--- src/rtl/ttl191_load_sequencer_pkg.sv ---
// ttl191_load_sequencer_pkg: shared widths, state and direction encodings for the 191 load sequencer
// Contents:
//   COUNT_WIDTH  width of the counter data path (one 4-bit counter)
//   seq_state_e  sequencer states: idle, load pulse, counting, done pulse
//   dir_e        counter direction as driven on DOWN_UP_n (1 = down)
package ttl191_load_sequencer_pkg;

    localparam int COUNT_WIDTH = 4;

    typedef enum logic [1:0] {
        SEQ_IDLE  = 2'd0,
        SEQ_LOAD  = 2'd1,
        SEQ_COUNT = 2'd2,
        SEQ_DONE  = 2'd3
    } seq_state_e;

    typedef enum logic {
        DIR_UP   = 1'b0,
        DIR_DOWN = 1'b1
    } dir_e;

endpackage

--- src/rtl/ttl191_load_sequencer_if.sv ---
// ttl191_load_sequencer_if: request handshake plus counter pin bundle between timing control and the sequencer
// Signals:
//   start, count, dir_down, abort   request side, driven by the timing control logic
//   rco_n                           ripple-clock output coming back from the counter
//   d, load_n, cten_n, down_up_n    counter pins driven by the sequencer
//   busy, done                      status back to the timing control logic
// Modports:
//   master  timing control logic together with the counter it serves
//   slave   the sequencer
interface ttl191_load_sequencer_if;
    import ttl191_load_sequencer_pkg::*;

    logic                   start;
    logic [COUNT_WIDTH-1:0] count;
    logic                   dir_down;
    logic                   abort;
    logic                   rco_n;
    logic [COUNT_WIDTH-1:0] d;
    logic                   load_n;
    logic                   cten_n;
    logic                   down_up_n;
    logic                   busy;
    logic                   done;

    modport master (
        output start, count, dir_down, abort, rco_n,
        input  d, load_n, cten_n, down_up_n, busy, done
    );

    modport slave (
        input  start, count, dir_down, abort, rco_n,
        output d, load_n, cten_n, down_up_n, busy, done
    );

endinterface

--- src/rtl/ttl191_load_sequencer.sv ---
// ttl191_load_sequencer: loads a ttl191 counter, runs it to terminal count and reports completion
// Ports:
//   CLK      system clock, shared with the counter
//   RESET_n  asynchronous active-low reset
//   bus      slave side of ttl191_load_sequencer_if
//            in : start, count, dir_down, abort, rco_n
//            out: d, load_n, cten_n, down_up_n, busy, done (all registered)
// Run length from the START edge to DONE, counting both edges, is COUNT+3 down or
// (15-COUNT)+3 up, because RCO_n is only seen on the edge that wraps the counter.
module ttl191_load_sequencer
    import ttl191_load_sequencer_pkg::*;
(
    input logic                    CLK,
    input logic                    RESET_n,
    ttl191_load_sequencer_if.slave bus
);

    seq_state_e state;

    // Every output is a flop, so LOAD_n cannot glitch into the counter's asynchronous load.
    always_ff @(posedge CLK or negedge RESET_n) begin
        if (!RESET_n) begin
            state         <= SEQ_IDLE;
            bus.d         <= '0;
            bus.load_n    <= 1'b1;
            bus.cten_n    <= 1'b1;
            bus.down_up_n <= DIR_UP;
            bus.busy      <= 1'b0;
            bus.done      <= 1'b0;
        end else begin
            case (state)
                SEQ_IDLE: begin
                    // START wins over a simultaneous ABORT here.
                    if (bus.start) begin
                        state         <= SEQ_LOAD;
                        bus.d         <= bus.count;
                        bus.down_up_n <= bus.dir_down;
                        bus.busy      <= 1'b1;
                        bus.load_n    <= 1'b0;
                    end
                end
                SEQ_LOAD: begin
                    state      <= bus.abort ? SEQ_IDLE : SEQ_COUNT;
                    bus.load_n <= 1'b1;
                    bus.cten_n <= bus.abort;
                    bus.busy   <= !bus.abort;
                end
                SEQ_COUNT: begin
                    // ABORT takes priority over terminal count on the same edge.
                    if (bus.abort) begin
                        state      <= SEQ_IDLE;
                        bus.cten_n <= 1'b1;
                        bus.busy   <= 1'b0;
                    end else if (!bus.rco_n) begin
                        state      <= SEQ_DONE;
                        bus.cten_n <= 1'b1;
                        bus.done   <= 1'b1;
                    end
                end
                SEQ_DONE: begin
                    state    <= SEQ_IDLE;
                    bus.done <= 1'b0;
                    bus.busy <= 1'b0;
                end
                default: begin
                    state         <= SEQ_IDLE;
                    bus.d         <= '0;
                    bus.load_n    <= 1'b1;
                    bus.cten_n    <= 1'b1;
                    bus.down_up_n <= DIR_UP;
                    bus.busy      <= 1'b0;
                    bus.done      <= 1'b0;
                end
            endcase
        end
    end

endmodule

--- src/flat_wrapper.sv ---
// flat-port wrapper written by rule: the top's interface ports become plain ports
module ttl191_load_sequencer_flat import ttl191_load_sequencer_pkg::*;
  (CLK, RESET_n, bus_start, bus_count, bus_dir_down, bus_abort, bus_rco_n, bus_d, bus_load_n, bus_cten_n, bus_down_up_n, bus_busy, bus_done);
  ttl191_load_sequencer_if bus_i ();
  input logic CLK;
  input logic RESET_n;
  input wire logic [$bits(bus_i.start)-1:0] bus_start;
  input wire logic [$bits(bus_i.count)-1:0] bus_count;
  input wire logic [$bits(bus_i.dir_down)-1:0] bus_dir_down;
  input wire logic [$bits(bus_i.abort)-1:0] bus_abort;
  input wire logic [$bits(bus_i.rco_n)-1:0] bus_rco_n;
  output wire logic [$bits(bus_i.d)-1:0] bus_d;
  output wire logic [$bits(bus_i.load_n)-1:0] bus_load_n;
  output wire logic [$bits(bus_i.cten_n)-1:0] bus_cten_n;
  output wire logic [$bits(bus_i.down_up_n)-1:0] bus_down_up_n;
  output wire logic [$bits(bus_i.busy)-1:0] bus_busy;
  output wire logic [$bits(bus_i.done)-1:0] bus_done;
  assign bus_i.start = bus_start;
  assign bus_i.count = bus_count;
  assign bus_i.dir_down = bus_dir_down;
  assign bus_i.abort = bus_abort;
  assign bus_i.rco_n = bus_rco_n;
  assign bus_d = bus_i.d;
  assign bus_load_n = bus_i.load_n;
  assign bus_cten_n = bus_i.cten_n;
  assign bus_down_up_n = bus_i.down_up_n;
  assign bus_busy = bus_i.busy;
  assign bus_done = bus_i.done;
  ttl191_load_sequencer u_core (.CLK(CLK), .RESET_n(RESET_n), .bus(bus_i));
endmodule
--- config.mk ---
export PLATFORM = ihp-sg13g2
export DESIGN_NAME = ttl191_load_sequencer_flat
export DESIGN_NICKNAME = d
export VERILOG_FILES = /design/src/rtl/ttl191_load_sequencer_pkg.sv /design/src/rtl/ttl191_load_sequencer_if.sv /design/src/rtl/ttl191_load_sequencer.sv /design/src/flat_wrapper.sv
export SDC_FILE = /design/constraint.sdc
export NUM_CORES = 1
export LEC_CHECK = 0
export BUFFER_PORTS_ARGS = -buffer_cell sg13g2_buf_2
export CELL_PAD_IN_SITES_DETAIL_PLACEMENT = 2
export CELL_PAD_IN_SITES_GLOBAL_PLACEMENT = 2
export CORE_AREA = 20 20 83 86
export CTS_BUF_LIST = sg13g2_buf_4
export CTS_CLUSTER_SIZE = 7
export DETAILED_ROUTE_END_ITERATION = 10
export DIE_AREA = 0 0 103 106
export PLACE_DENSITY = 0.65
export SLEW_MARGIN = 15
export SYNTH_ARGS = -nofsm -noshare
export SYNTH_HDL_FRONTEND = slang
export SYNTH_SLANG_ARGS = --single-unit
--- constraint.sdc ---
create_clock -name CLK -period 0.9 [get_ports CLK]
set_input_delay 0.18 -clock CLK [delete_from_list [all_inputs] [get_ports CLK]]
set_output_delay 0.18 -clock CLK [all_outputs]
set_load 0.005 [all_outputs]
--- ihp-sg13g2_excerpts/config.mk ---
# Some lines of ihp-sg13g2/config.mk
# A value set with ?= is a default, which the design's own settings replace.
export DONT_USE_CELLS += \
sg13g2_lgcp_1 \
sg13g2_sighold \
sg13g2_slgcp_1 \
sg13g2_dfrbp_2
export IO_PLACER_V ?= Metal2
export IO_PLACER_H ?= Metal3
export MIN_ROUTING_LAYER    ?= Metal2
export MAX_ROUTING_LAYER    ?= Metal5
--- ihp-sg13g2_excerpts/tech.lef ---
# Some lines of ihp-sg13g2/lef/sg13g2_tech.lef
LAYER Metal2
  TYPE ROUTING ;
  DIRECTION VERTICAL ;
  PITCH 0.48 ;
  WIDTH 0.20 ;
END Metal2
LAYER Metal3
  TYPE ROUTING ;
  DIRECTION HORIZONTAL ;
  PITCH 0.42 ;
  WIDTH 0.20 ;
END Metal3
LAYER Metal4
  TYPE ROUTING ;
  DIRECTION VERTICAL ;
  PITCH 0.48 ;
  WIDTH 0.20 ;
END Metal4
LAYER Metal5
  TYPE ROUTING ;
  DIRECTION HORIZONTAL ;
  PITCH 0.42 ;
  WIDTH 0.20 ;
END Metal5
# Some lines of ihp-sg13g2/lef/sg13g2_stdcell.lef
SITE CoreSite
  CLASS CORE ;
  SIZE 0.48 BY 3.78 ;
END CoreSite
--- ihp-sg13g2_excerpts/setRC.tcl ---
# Some lines of ihp-sg13g2/setRC.tcl
# Resistance in kohm and capacitance in pF, per um of wire. Final timing uses extracted values instead.
set_layer_rc -layer Metal2 -resistance 2.53519E-03 -capacitance 1.69121E-04
set_layer_rc -layer Metal3 -resistance 1.54329E-03 -capacitance 1.82832E-04
set_layer_rc -layer Metal4 -resistance 6.31424E-04 -capacitance 1.66454E-04
set_layer_rc -layer Metal5 -resistance 6.84051E-04 -capacitance 8.57431E-05
set_wire_rc -signal -resistance 2.07259E-03 -capacitance 1.73072E-04
set_wire_rc -clock -resistance 2.48603E-03 -capacitance 1.44812E-04
--- ihp-sg13g2_excerpts/cells.lib ---
/* An excerpt, not the whole library; the values are those that the flow read. It holds, for a
   selection of cell families, the type with the most total area after synthesis (run 1). It also
   covers part of the worst setup path after synthesis (run 1). Some of that path's arcs have their
   delay table, in full. Everything else is left out. */
/* ihp-sg13g2/lib/sg13g2_stdcell_typ_1p20V_25C.lib */
library (sg13g2_stdcell_typ_1p20V_25C) {
  delay_model : table_lookup;
  capacitive_load_unit (1,pf);
  leakage_power_unit : "1pW";
  time_unit : "1ns";
  voltage_unit : "1V";
  nom_temperature : 25;
  nom_voltage : 1.2;
  operating_conditions (sg13g2_stdcell_typ_1p20V_25C) {
    process : 1;
    temperature : 25;
    voltage : 1.2;
  }
  lu_table_template (TIMING_DELAY_7x7ds1) {
    variable_1 : input_net_transition;
    variable_2 : total_output_net_capacitance;
  }
  cell (sg13g2_a21oi_1) {
    area : 9.072;
    cell_leakage_power : 114.477;
    pin (Y) {
      direction : "output";
      function : "!((A1*A2)+B1)";
    }
    pin (A1) {
      direction : "input";
      capacitance : 0.00301392;
    }
    pin (A2) {
      direction : "input";
      capacitance : 0.00304949;
    }
    pin (B1) {
      direction : "input";
      capacitance : 0.00287829;
    }
  }
  cell (sg13g2_dfrbpq_1) {
    area : 48.9888;
    cell_leakage_power : 510.516;
    pin (Q) {
      direction : "output";
      function : "IQ";
      timing () {
        related_pin : "CLK";
        timing_sense : non_unate;
        timing_type : rising_edge;
        cell_fall (TIMING_DELAY_7x7ds1) {
          index_1 ("0.0186, 0.0966, 0.174, 0.3294, 0.6408, 1.263, 2.5074");
          index_2 ("0.001, 0.0234, 0.039, 0.0648, 0.108, 0.18, 0.3");
          values ( \
            "0.154285, 0.209118, 0.243731, 0.300859, 0.396453, 0.555453, 0.820278", \
            "0.191894, 0.246853, 0.281603, 0.338701, 0.434144, 0.593605, 0.857955", \
            "0.217177, 0.272107, 0.306819, 0.363899, 0.459339, 0.618299, 0.883161", \
            "0.253708, 0.308658, 0.343414, 0.400468, 0.495945, 0.654813, 0.919667", \
            "0.304544, 0.359502, 0.394272, 0.451322, 0.546755, 0.705678, 0.97054", \
            "0.373717, 0.428682, 0.463415, 0.520528, 0.615938, 0.774976, 1.03977", \
            "0.460282, 0.51517, 0.549932, 0.607023, 0.702482, 0.861511, 1.12629" \
          );
        }
      }
    }
    pin (CLK) {
      direction : "input";
      capacitance : 0.00276968;
    }
    pin (D) {
      direction : "input";
      capacitance : 0.00141962;
    }
    pin (RESET_B) {
      direction : "input";
      capacitance : 0.00508666;
    }
    ff (IQ,IQN) {
      clear : "RESET_B'";
      clocked_on : "CLK";
      next_state : "D";
    }
  }
  cell (sg13g2_inv_1) {
    area : 5.4432;
    cell_leakage_power : 63.0032;
    pin (Y) {
      direction : "output";
      function : "!(A)";
    }
    pin (A) {
      direction : "input";
      capacitance : 0.00286745;
    }
  }
  cell (sg13g2_mux2_1) {
    area : 18.144;
    cell_leakage_power : 246.339;
    pin (X) {
      direction : "output";
      function : "(!S*A0)+(S*A1)";
    }
    pin (A0) {
      direction : "input";
      capacitance : 0.00278055;
    }
    pin (A1) {
      direction : "input";
      capacitance : 0.00288461;
    }
    pin (S) {
      direction : "input";
      capacitance : 0.00505031;
    }
  }
  cell (sg13g2_nand2b_2) {
    area : 14.5152;
    pin (Y) {
      direction : "output";
      function : "!(!A_N*B)";
      timing () {
        related_pin : "A_N";
        timing_sense : positive_unate;
        timing_type : combinational;
        cell_fall (TIMING_DELAY_7x7ds1) {
          index_1 ("0.0186, 0.0966, 0.174, 0.3294, 0.6408, 1.263, 2.5074");
          index_2 ("0.001, 0.0468, 0.078, 0.1296, 0.216, 0.36, 0.6");
          values ( \
            "0.0842136, 0.188233, 0.254974, 0.364938, 0.548765, 0.855287, 1.36588", \
            "0.122387, 0.226631, 0.293458, 0.40356, 0.587554, 0.894106, 1.40512", \
            "0.148539, 0.254066, 0.320917, 0.431082, 0.615266, 0.92166, 1.43262", \
            "0.18721, 0.295218, 0.362141, 0.472347, 0.656424, 0.963047, 1.47398", \
            "0.240283, 0.354225, 0.421262, 0.53126, 0.715459, 1.02227, 1.53309", \
            "0.305728, 0.43165, 0.497936, 0.608675, 0.79228, 1.09934, 1.60973", \
            "0.386684, 0.53154, 0.601177, 0.71073, 0.894434, 1.20021, 1.71059" \
          );
        }
      }
    }
    pin (A_N) {
      direction : "input";
      capacitance : 0.00219968;
    }
    pin (B) {
      direction : "input";
      capacitance : 0.00561566;
    }
  }
  cell (sg13g2_nor2_2) {
    area : 10.8864;
    pin (Y) {
      direction : "output";
      function : "!(A+B)";
      timing () {
        related_pin : "B";
        timing_sense : negative_unate;
        timing_type : combinational;
        cell_rise (TIMING_DELAY_7x7ds1) {
          index_1 ("0.0186, 0.0966, 0.174, 0.3294, 0.6408, 1.263, 2.5074");
          index_2 ("0.001, 0.0234, 0.039, 0.0648, 0.108, 0.18, 0.3");
          values ( \
            "0.0310609, 0.0993172, 0.144975, 0.219761, 0.344584, 0.552478, 0.899323", \
            "0.0515849, 0.133242, 0.179925, 0.255235, 0.380412, 0.588677, 0.935714", \
            "0.062146, 0.161613, 0.212425, 0.289809, 0.415365, 0.623506, 0.970105", \
            "0.0767924, 0.204997, 0.266687, 0.354271, 0.486423, 0.696637, 1.04305", \
            "0.0960221, 0.26652, 0.346924, 0.456857, 0.612191, 0.839146, 1.19266", \
            "0.121341, 0.34647, 0.454533, 0.599503, 0.797765, 1.07213, 1.46405", \
            "0.153764, 0.45101, 0.594452, 0.790402, 1.05603, 1.41106, 1.90204" \
          );
        }
      }
    }
    pin (A) {
      direction : "input";
      capacitance : 0.00580332;
    }
    pin (B) {
      direction : "input";
      capacitance : 0.00560432;
    }
  }
  cell (sg13g2_o21ai_1) {
    area : 9.072;
    cell_leakage_power : 126.64;
    pin (Y) {
      direction : "output";
      function : "!((A1+A2)*B1)";
    }
    pin (A1) {
      direction : "input";
      capacitance : 0.00337155;
    }
    pin (A2) {
      direction : "input";
      capacitance : 0.0033406;
    }
    pin (B1) {
      direction : "input";
      capacitance : 0.00320963;
    }
  }
}
=== Word level (Yosys, flattened, before mapping) ===
Index checks and enable logic that the tools add are counted.

* Equality and inequality tests: 8
* Muxes and demuxes: 15
* Reduce and logical (&&, ||, !) cells: 11

{| class="wikitable"
|+ Operator list
! kind !! number
|-
| AND reduction 2 bit || 5
|-
| two-way mux 2 bit || 4
|-
| inequality test 2 bit (second input constant) || 4
|-
| case mux 2 bit (4 select lines) || 1
|-
| two-way mux 1 bit || 6
|-
| case mux 1 bit (2 select lines) || 3
|-
| nonzero test 2 bit || 3
|-
| equality test 2 bit (second input constant) || 2
|-
| case mux 1 bit (4 select lines) || 1
|-
| inequality test 3 bit (second input constant) || 1
|-
| AND reduction 3 bit || 1
|-
| equality test 2 x 1 -> 1 bit (second input constant) || 1
|-
| zero test 2 bit || 1
|-
| zero test 1 bit || 1
|}

* Register bits: 11
* Output and inout bits: 9
* Logic and storage cells: 41

=== Depth between registers and ports, before layout ===
Gate-level depths: netlist (run 1).

* Word-level depth: 3
* Gate-level depth with buffers: 4

=== Least setup slack after synthesis (run 1) ===
Ideal clock, no wire load.

* Path type: reg2reg
* Start point: reg u_core.state[1]
* End point: reg, netlist name u_core.bus.d[0]
* Library setup time: 122 ps
* Arrival time: 634 ps
* Required time: 778 ps
* Setup slack: 145 ps
* Cell stages (with the launch flop): 4
* Buffers on the path: 0
* Cells stage by stage: dfrbpq_1 > nand2b_2 > nor2_2 > mux2_1

* Word-level cells in the longest chain between the ends: 2

{| class="wikitable"
|+ Ends and longest elaborated chain
! what !! line !! RTL
|-
| from (decl) || ttl191_load_sequencer.sv:18 || <nowiki>seq_state_e state;</nowiki>
|-
| from (signal assigned) || ttl191_load_sequencer.sv:43 || <nowiki>state <= bus.abort ? SEQ_IDLE : SEQ_COUNT;</nowiki>
|-
| zero test 2 bit || ttl191_load_sequencer.sv:31 || <nowiki>case (state)</nowiki>
|-
| AND reduction 2 bit (no line) || n/a ||
|}

Every way passes these cells.
A chain may end at the register's enable or synchronous reset.

=== Worst setup path after layout (run 1) ===
* Start point: reg u_core.state[1]
* End point: reg, netlist name u_core.bus.d[3]

* Word-level cells in the longest chain between the ends: 2

{| class="wikitable"
|+ Ends and longest elaborated chain
! what !! line
|-
| zero test 2 bit || ttl191_load_sequencer.sv:31
|-
| AND reduction 2 bit (no line) || n/a
|}

Every way passes these cells.

=== Cells and area after synthesis (run 1), for the excerpt's cell types ===
{| class="wikitable"
|+ Cells by type
! library cell !! number !! total area (sq um)
|-
| dfrbpq_1 || 11 || 538.9
|-
| mux2_1 || 5 || 90.7
|-
| o21ai_1 || 5 || 45.4
|-
| a21oi_1 || 4 || 36.3
|-
| inv_1 || 4 || 21.8
|-
| nand2b_2 || 1 || 14.5
|-
| nor2_2 || 1 || 10.9
|-
| other types (6) || 10 || 87.1
|-
| all cells || 41 || 845.5
|}

=== Cell delays on the worst setup path before layout (run 1) ===
Ideal clock, no wire load.

* Path type: reg2reg
* Clock arrival at the launching flip-flop: 0.0000 ns

{| class="wikitable"
|+ Arcs
! library cell !! timing arc !! transitions !! input transition (ns) !! load (pF) !! cell delay (ns)
|-
| dfrbpq_1 || CLK -> Q || rise -> fall || 0.0000 || 0.0223 || 0.1975
|-
| nand2b_2 || A_N -> Y || fall -> fall || 0.0757 || 0.0115 || 0.1360
|-
| nor2_2 || B -> Y || fall -> rise || 0.0502 || 0.0255 || 0.1192
|-
| mux2_1 || S -> X || rise -> fall || 0.1240 || 0.0014 || 0.1808
|}

* Arrival time: 0.6336 ns
* Required time: 0.7783 ns
* Setup slack: 0.1447 ns

==> flow_metrics.tcl, run 1 <==
set metrics [dict create \
    cts.repair.resized 0 \
    required_time_worst_endpoint_ns 0.95 \
    first_global_vias 414 \
    detail_route.iter0.violations 14 \
    cts-buffers-inserted 3 \
    setup_viol 0 \
    final-max-slew-violation-count 0 \
    finalInstanceArea_um2 1070 \
    ctsHtreeMaxLevel 1 \
    critical_path.startpoint_type "flip-flop" \
    tap-cell-count 0 \
    drc 0 \
    drt_wl_total_um 1710 \
    critical_path.max_fanout 5 \
    wire_length_of_the_first_global_routing_pass_um 2740 \
    clock-skew-final_ns 0.00298 \
    hold_violations 0 \
    post_synth_instance_area_um2 846 \
    dr_total_vias 356 \
    dieArea_um2 10900 \
    seq_area_um2 539 \
    finalCritPeriodShare_pct 86.7 \
    grtUsageTotal_pct 2.43 \
    dpl-instance-area_um2 1020 \
    max_freq_mhz 1280 \
    final_net_count 76 \
    hold_path.class "input pin to flip-flop" \
    synth_sequential_area_ratio_pct 63.7 \
    cts.hold.buffers_added 0 \
    drive_gt1_share_pct 35.4 \
    syn-instance-count 41 \
    routed_wire_length_per_instance_um 26.3 \
    slew_headroom_pct 93.7 \
    synth_seq_cells 11 \
    post-synth-top-area-fraction_pct 63.7 \
    postRouteAntennaNets 0 \
    final_cell_mix "buf_2, dfrbpq_1, inv_1, mux2_1, o21ai_1" \
    detail_route.vias_per_cell 5.48 \
    starting_density_of_the_core_pct 22.4 \
    rsz0062_at_grt "false" \
    io_pins 19 \
    clk_pin_slew_ns 0.05 \
    outcome "finished clean" \
    ir_worst_vdd_v 0.00939 \
    placement_rows 16 \
    most_frequent_standard_cell_in_the_layout_excluding_fill_and_tap_cells "buf_2" \
    postSynthAreaPerCell_um2 20.6 \
    powerDensity_nw_per_um2 1610 \
    cts_num_sinks 11 \
    worst_pin_slew_ns 0.158 \
    postSynthNetCount 51 \
    worstSkewPairLatency_ns 0.17 \
    number_of_maximum_capacitance_violations 0 \
    worst_ep_arrival_time_ns 0.83 \
    timing.setup.tns_ns 0 \
    cp-end-kind "flip-flop" \
    leakagePower_nw 170 \
    fanout_violations 0 \
    cts_max_path_buffers 2 \
    gr-total-overflow 0 \
    antenna_cells_inserted 0 \
    die_ht_um 106 \
    top_cells_by_area_in_the_synthesized_netlist "dfrbpq_1, mux2_1, o21ai_1" \
    timing_worst_setup_path_type "flip-flop to flip-flop" \
    final.min_clock_period_ns 0.780 \
    clockRootBuffer "buf_4" \
    design.core.area_um2 3770 \
    synthesis_to_layout_area_growth_pct 26.6 \
    multi_input_comb_area_um2 276 \
    cts.repair_timing.setup_buffer_count 0 \
    floorplan.die.width_um 103 \
    synth_largest_area_cell "dfrbpq_1" \
    grt_max_degree 9 \
    yosysUniqueCellTypes 13 \
    place_hpwl_um 1430 \
    yosys_warnings 1 \
    hold-worst-slack_ns 0.155 \
    gp_congestion 0.495 \
    dr.pass1.iters 2 \
    layout.filler_cells 276 \
    tritoncts_clock_tree "built" \
    io_buffers 18 \
    antenna_found_initial 0 \
]
==> flip-flops by register name, summed over array words and instances, names as in the netlist <==
| signal | cells |
|---|---|
| u_core.bus.d | 4 |
| u_core.state | 2 |
| u_core.bus.busy | 1 |
| u_core.bus.cten_n | 1 |
| u_core.bus.done | 1 |
| u_core.bus.down_up_n | 1 |
| u_core.bus.load_n | 1 |
==> stage by stage <==
step	power (W)	std cells	setup WS [ns]	utilization, %
6_report	0.00173	65	0.120	28.4
5_1_grt	0.00185	65	0.0666	28.4
2_1_floorplan	0.00128	41	0.145	-
3_5_place_dp	0.00152	61	0.0973	27.1
3_3_place_gp	0.00150	61	0.148	27.1
4_1_cts	0.00176	65	0.0992	28.4
==> routing by layer <==
layer / routed length [um] / GRT usage (%)
Metal5: 0 / 0
Metal4: 0 / 0
Metal3: 911 / 4.44
Metal2: 799 / 5.38
==> synth_stat cells <==
master,n
inv_1,4
nor2b_1,2
o21ai_1,5
nor2_2,1
buf_2,1
dfrbpq_1,11
nand2_1,2
xnor2_1,1
and2_1,1
a21oi_1,4
nand2b_2,1
nor2_1,3
mux2_1,5
==> worst max-delay path: stages (launching register included) <==
cell and delay, ns:
dfrbpq_1 0.19, nand2b_2 0.12, nor2_2 0.15, mux2_1 0.20
==> worst paths after layout <==
path	startpoint	to	slack (ns)	cells past startpoint
max in group asynchronous	RESET_n	u_core.bus.d[0]$_DFFE_PN0P_	0.46	2
worst max-delay path	u_core.state[1]$_DFFE_PN0P_	u_core.bus.d[3]$_DFFE_PN0P_	0.12	3
worst min-delay path	bus_abort	u_core.state[1]$_DFFE_PN0P_	0.16	2
worst max register to register	u_core.state[1]$_DFFE_PN0P_	u_core.bus.d[3]$_DFFE_PN0P_	0.12	3
worst min register to register	u_core.bus.done$_DFFE_PN0P_	u_core.bus.done$_DFFE_PN0P_	0.29	2
min in group asynchronous	RESET_n	u_core.bus.d[2]$_DFFE_PN0P_	0.26	1
==> kinds of logic (layout without fill, tap and decap cells) <==
kind of cell,count (synthesis),in the layout,synth area share (%)
muxes,5,5,10.7
xor gates and xnor gates,1,1,1.72
AOI/OAI and AO/OA,9,9,9.66
and+or+nand+nor,10,10,10.5
DFF,11,11,63.7
buffers and inverters,5,29,3.65
==> layout make-up <==
class	instances	area share [%]
clock buffer	3	4.07
clock inverter	1	0.508
sequential	11	50.3
timing repair buffer	21	17.3
inverter	4	2.03
multi-input combinational	25	25.8
==> power by group <==
group | switching, W | total (W) | internal [W]
sequential | 0.0000735 | 0.00104 | 0.000968
combinational | 0.000193 | 0.000447 | 0.000254
clock | 0.000113 | 0.000239 | 0.000126
Power figures use the tool's default switching activity.
==> run 2, diff against run 1 <==
==> constraint.sdc (replaced) <==
create_clock -name CLK -period 0.82 [get_ports CLK]
set_input_delay 0.164 -clock CLK [delete_from_list [all_inputs] [get_ports CLK]]
set_output_delay 0.164 -clock CLK [all_outputs]
set_load 0.005 [all_outputs]
==> run 2 against run 1 <==
Compared with the run above: core utilization about the same; combinational power increased by 7.8%; wire length increased by 3.5%; die area unchanged; sequential cell count unchanged; largest cell class unchanged; clock skew decreased by 0.0014 ns; via count decreased by 0.84%; global-route usage increased by 0.12 points; first-iteration DRC count increased by 14%.
==> flow_metrics.tcl, run 2 (synthesis gave the netlist of run 1 again) <==
set metrics [dict create \
    detail_route.iter0.violations 16 \
    drt_wl_total_um 1770 \
    worst_pin_slew_ns 0.147 \
    busiest_layer "Metal2" \
    largest-register "u_core.bus.d" \
    ctsHtreeMaxLevel 1 \
    clockRootBuffer "buf_4" \
    worstSkewPairLatency_ns 0.17 \
    clock-skew-final_ns 0.00156 \
    wire_length_of_the_first_global_routing_pass_um 2810 \
    max_freq_mhz 1330 \
    final_net_count 76 \
    hold_violations 0 \
    io_buffers 18 \
    number_of_maximum_capacitance_violations 0 \
    timing.setup.tns_ns 0 \
    dr.pass1.iters 4 \
    ir_worst_vdd_v 0.00294 \
    placement_rows 16 \
    powerDensity_nw_per_um2 1770 \
    drive_gt1_share_pct 36.9 \
    worst_ep_arrival_time_ns 0.81 \
    final.min_clock_period_ns 0.752 \
    first_global_vias 414 \
    design.core.area_um2 3770 \
    finalCritPeriodShare_pct 91.7 \
    cts-buffers-inserted 3 \
    most_frequent_standard_cell_in_the_layout_excluding_fill_and_tap_cells "buf_2" \
    gr-total-overflow 0 \
    leakagePower_nw 170 \
    drc 0 \
    starting_density_of_the_core_pct 22.4 \
    antenna_found_initial 0 \
    slew_headroom_pct 94.1 \
    tap-cell-count 0 \
    grt_max_degree 9 \
    timing_worst_setup_path_type "flip-flop to flip-flop" \
    outcome "finished clean" \
    critical_path.startpoint_type "flip-flop" \
    detail_route.vias_per_cell 5.43 \
    cts_max_path_buffers 2 \
    grtUsagemetal2_pct 6.07 \
    cp-end-kind "flip-flop" \
    cts.repair.resized 0 \
    cts.repair_timing.setup_buffer_count 0 \
    gp_congestion 0.491 \
    rsz0062_at_grt "false" \
    required_time_worst_endpoint_ns 0.88 \
    layout.filler_cells 279 \
    final-max-slew-violation-count 0 \
    fanout_violations 0 \
    tritoncts_clock_tree "built" \
    placed_cells_incl_taps 61 \
    postRouteAntennaNets 0 \
    hold_path.class "input pin to flip-flop" \
    grt.metal4_usage_pct 0 \
    gr-usage-metal3_pct 4.34 \
    routed_wire_length_per_instance_um 27.2 \
    cts_num_sinks 11 \
    place_hpwl_um 1450 \
    io_pins 19 \
    cts.hold.buffers_added 0 \
    dieArea_um2 10900 \
    antenna_cells_inserted 0 \
    critical_path.max_fanout 5 \
    synthesis_to_layout_area_growth_pct 26.8 \
    dr_total_vias 353 \
    grtUsageTotal_pct 2.54 \
    largest_register_ffs 4 \
    biggestRegsByFlops "u_core.bus.d (4), u_core.state (2)" \
    setup_viol 0 \
    final_cell_mix "buf_2, dfrbpq_1, inv_1, mux2_1, o21ai_1" \
    die_ht_um 106 \
    clk_pin_slew_ns 0.05 \
    cell_count_final_fillers_out 65 \
    floorplan.die.width_um 103 \
]
run 2: cell count changes in the layout (fill, tap and decap cells not counted):
cell / before / now
buf_1: 3 / 2
buf_2: 18 / 19
run 2: cell type report:
| cell class | count | area, um2 | share of cell area (%) |
|---|---|---|---|
| multi-input combinational | 25 | 276 | 25.7 |
| timing repair buffer | 21 | 187 | 17.4 |
| clock buffer | 3 | 43.5 | 4.06 |
| clock inverter | 1 | 5.44 | 0.508 |
| inverter | 4 | 21.8 | 2.03 |
| sequential | 11 | 539 | 50.3 |
run 2: stage by stage:
| step | utilization, % | total power [W] | hold WS [ns] | instance area (um2) | worst slack [ns] |
|---|---|---|---|---|---|
| global placement | 27.1 | 0.00165 | 0.288 | 1020 | 0.0832 |
| CTS | 28.4 | 0.00194 | 0.135 | 1070 | 0.0532 |
| detailed placement | 27.1 | 0.00167 | 0.295 | 1020 | 0.0632 |
| global route | 28.4 | 0.00203 | 0.148 | 1070 | 0.0224 |
| finish | 28.4 | 0.00190 | 0.136 | 1070 | 0.0679 |
| floorplan | - | 0.00140 | 0.220 | 846 | 0.0647 |
run 2: final timing paths:
| check | cells past startpoint | slack [ns] | end | start |
|---|---|---|---|---|
| setup / recovery | 3 | 0.07 | u_core.bus.d[1]$_DFFE_PN0P_ | u_core.state[1]$_DFFE_PN0P_ |
| setup reg to reg | 3 | 0.07 | u_core.bus.d[1]$_DFFE_PN0P_ | u_core.state[1]$_DFFE_PN0P_ |
| min in group asynchronous | 1 | 0.25 | u_core.bus.down_up_n$_DFFE_PN0P_ | RESET_n |
| hold reg to reg | 2 | 0.30 | u_core.bus.done$_DFFE_PN0P_ | u_core.bus.done$_DFFE_PN0P_ |
| max in group asynchronous | 2 | 0.43 | u_core.bus.busy$_DFFE_PN0P_ | RESET_n |
| hold / removal | 2 | 0.14 | u_core.state[1]$_DFFE_PN0P_ | bus_abort |
run 2: critical path: stages (launching register included):
cell	delay [ns]
dfrbpq_1	0.18
nand2b_2	0.12
nor2_2	0.14
mux2_1	0.20
run 2: power by group:
part           switching [W]  internal [W]
combinational       0.000203      0.000279
sequential         0.0000886       0.00106
clock               0.000126      0.000138
run 2: routing by layer:
metal | share of wire [%] | wire, um
Metal2 | 48 | 854
Metal3 | 52 | 915
Metal4 | 0 | 0
Metal5 | 0 | 0
==> run 3, diff against run 2 <==
--- a/config.mk
+++ b/config.mk
@@ -5,6 +5,7 @@
 export SDC_FILE = /design/constraint.sdc
 export NUM_CORES = 1
 export LEC_CHECK = 0
+export ABC_AREA = 1
 export BUFFER_PORTS_ARGS = -buffer_cell sg13g2_buf_2
 export CELL_PAD_IN_SITES_DETAIL_PLACEMENT = 2
 export CELL_PAD_IN_SITES_GLOBAL_PLACEMENT = 2
==> run 3 against run 2 <==
Compared with the run above: synthesized cell count unchanged; sequential power up 5%; clock power shrank 4%; cell count unchanged; register-to-register slack about the same; non-clock buffer count decreased by 1; clock-buffer cell count stayed put; critical path depth stayed put; first-iteration DRC count fell by 13%; clock skew is essentially flat; power up 5.3%; worst hold slack better by 0.048 ns.
==> flow_metrics.tcl, run 3 <==
set metrics [dict create \
    required_time_worst_endpoint_ns 0.88 \
    postRouteAntennaNets 0 \
    antenna_cells_inserted 0 \
    tritoncts_clock_tree "built" \
    clk_pin_slew_ns 0.04 \
    most_frequent_standard_cell_in_the_layout_excluding_fill_and_tap_cells "buf_2" \
    number_of_maximum_capacitance_violations 0 \
    wl_metal2_um 762 \
    postSynthAreaPerCell_um2 20.6 \
    fanout_violations 0 \
    cts.repair.resized 0 \
    top_cells_by_area_in_the_synthesized_netlist "dfrbpq_1, mux2_1, inv_1" \
    synth_largest_area_cell "dfrbpq_1" \
    cts.repair_timing.setup_buffer_count 0 \
    dieArea_um2 10900 \
    route.metal4.wl_um 0 \
    gp_congestion 0.507 \
    rsz0062_at_grt "false" \
    leakagePower_nw 171 \
    design.core.area_um2 3770 \
    wire_length_of_the_first_global_routing_pass_um 2580 \
    final-max-slew-violation-count 0 \
    final.min_clock_period_ns 0.748 \
    post-synth-top-area-fraction_pct 63.7 \
    largest_register_ffs 4 \
    timing.setup.tns_ns 0 \
    grtUsageTotal_pct 2.34 \
    final_net_count 76 \
    hold_path.class "input pin to flip-flop" \
    synthesis_to_layout_area_growth_pct 27.3 \
    gr-total-overflow 0 \
    grt_max_degree 8 \
    powerDensity_nw_per_um2 1860 \
    tap-cell-count 0 \
    final_cell_mix "buf_2, dfrbpq_1, inv_1" \
    yosys.cell_count.top_type "dfrbpq_1" \
    drive_gt1_share_pct 38.5 \
    die_ht_um 106 \
    floorplan.die.width_um 103 \
    placement_rows 16 \
    detail_route.iter0.violations 14 \
    critical_path.startpoint_type "flip-flop" \
    dr_total_vias 348 \
    cts_num_sinks 11 \
    yosys_warnings 1 \
    ys_top_cells_by_count "dfrbpq_1, inv_1, mux2_1, nand2_1" \
    highest_layer_used_for_signal_routing "Metal3" \
    dr_wl_metal3_um 924 \
    drt_wl_total_um 1690 \
    cp-end-kind "flip-flop" \
    finalCritPeriodShare_pct 91.3 \
    critical_path.max_fanout 7 \
    hold_violations 0 \
    io_pins 19 \
    cts-buffers-inserted 3 \
    post_synth_instance_area_um2 846 \
    worst_pin_slew_ns 0.155 \
    max_freq_mhz 1340 \
    place_hpwl_um 1430 \
    postSynthNetCount 51 \
    antenna_found_initial 0 \
    routed_wire_length_per_instance_um 25.9 \
    timing_worst_setup_path_type "flip-flop to flip-flop" \
    clockRootBuffer "buf_4" \
    slew_headroom_pct 93.8 \
    worstSkewPairLatency_ns 0.17 \
    clock-skew-final_ns 0.00147 \
    dr.pass1.iters 2 \
    starting_density_of_the_core_pct 22.4 \
    first_global_vias 401 \
    setup_viol 0 \
    synth_sequential_area_ratio_pct 63.7 \
    fin_total_pwr_w 0.00200 \
    worst_ep_arrival_time_ns 0.80 \
    biggestRegsByFlops "u_core.bus.d (4), u_core.state (2)" \
    cts.hold.buffers_added 0 \
    detail_route.vias_per_cell 5.35 \
    largest-register "u_core.bus.d" \
    cts_max_path_buffers 2 \
    ctsHtreeMaxLevel 1 \
    yosysUniqueCellTypes 16 \
    syn-instance-count 41 \
    synth_seq_cells 11 \
    ir_worst_vdd_v 0.00920 \
    ys.flop_type "dfrbpq_1" \
    outcome "finished clean" \
    drc 0 \
    io_buffers 18 \
]
==> run 3: worst paths after layout <==
path                                               start                       endpoint  slack (ns)  cells past startpoint
max                          u_core.state[0]$_DFFE_PN0P_    u_core.bus.d[0]$_DFFE_PN0P_        0.07                      3
min                                         bus_count[3]    u_core.bus.d[3]$_DFFE_PN0P_        0.18                      2
max reg2reg                  u_core.state[0]$_DFFE_PN0P_    u_core.bus.d[0]$_DFFE_PN0P_        0.07                      3
min reg2reg                u_core.bus.cten_n$_DFFE_PN1P_  u_core.bus.cten_n$_DFFE_PN1P_        0.29                      2
max in group asynchronous                        RESET_n    u_core.bus.done$_DFFE_PN0P_        0.43                      2
min in group asynchronous                        RESET_n    u_core.bus.d[3]$_DFFE_PN0P_        0.23                      1
==> run 3: area by class of cell <==
class | instances | area (um2)
flip-flops and latches | 11 | 541
clock buffers | 3 | 43.5
repair buffers | 20 | 180
clock inverters | 1 | 5.44
fillers | 273 | 2700
multi-input cells | 24 | 274
inverters | 6 | 32.7
==> run 3: kinds of logic after synthesis <==
| logic type | Yosys count | share of synthesized area [%] |
|---|---|---|
| mux | 5 | 10.7 |
| flops | 11 | 63.7 |
| buf+inv | 6 | 3.86 |
| compound gates | 5 | 5.79 |
| simple gates | 13 | 14.2 |
| xor+xnor | 1 | 1.72 |
==> run 3: power breakdown <==
part           internal [W]  switching (W)
logic              0.000310       0.000225
clock network      0.000138       0.000115
registers           0.00110       0.000114
total               0.00154       0.000454
==> run 3: per-layer routing <==
layer,global-route usage (%),vias up
Metal1,-,194
Metal2,5.24,154
Metal3,4.25,0
Metal4,0,0
Metal5,0,-
==> run 3: worst max-delay path, cell delays in order, from the launching register on <==
cell      delay (ns)
dfrbpq_1        0.25
nor2_2          0.11
nand2_2         0.12
mux2_1          0.16
==> run 3: metrics by stage <==
step,utilization (%),std cells,worst slack (ns),hold slack [ns],instance area [um2]
finish,28.5,65,0.0715,0.183,1080
floorplan,-,41,0.153,0.261,846
global placement,27.2,61,0.101,0.282,1030
detailed placement,27.2,61,0.0769,0.281,1030
CTS,28.5,65,0.0626,0.178,1070
global route,28.5,65,0.00822,0.174,1080
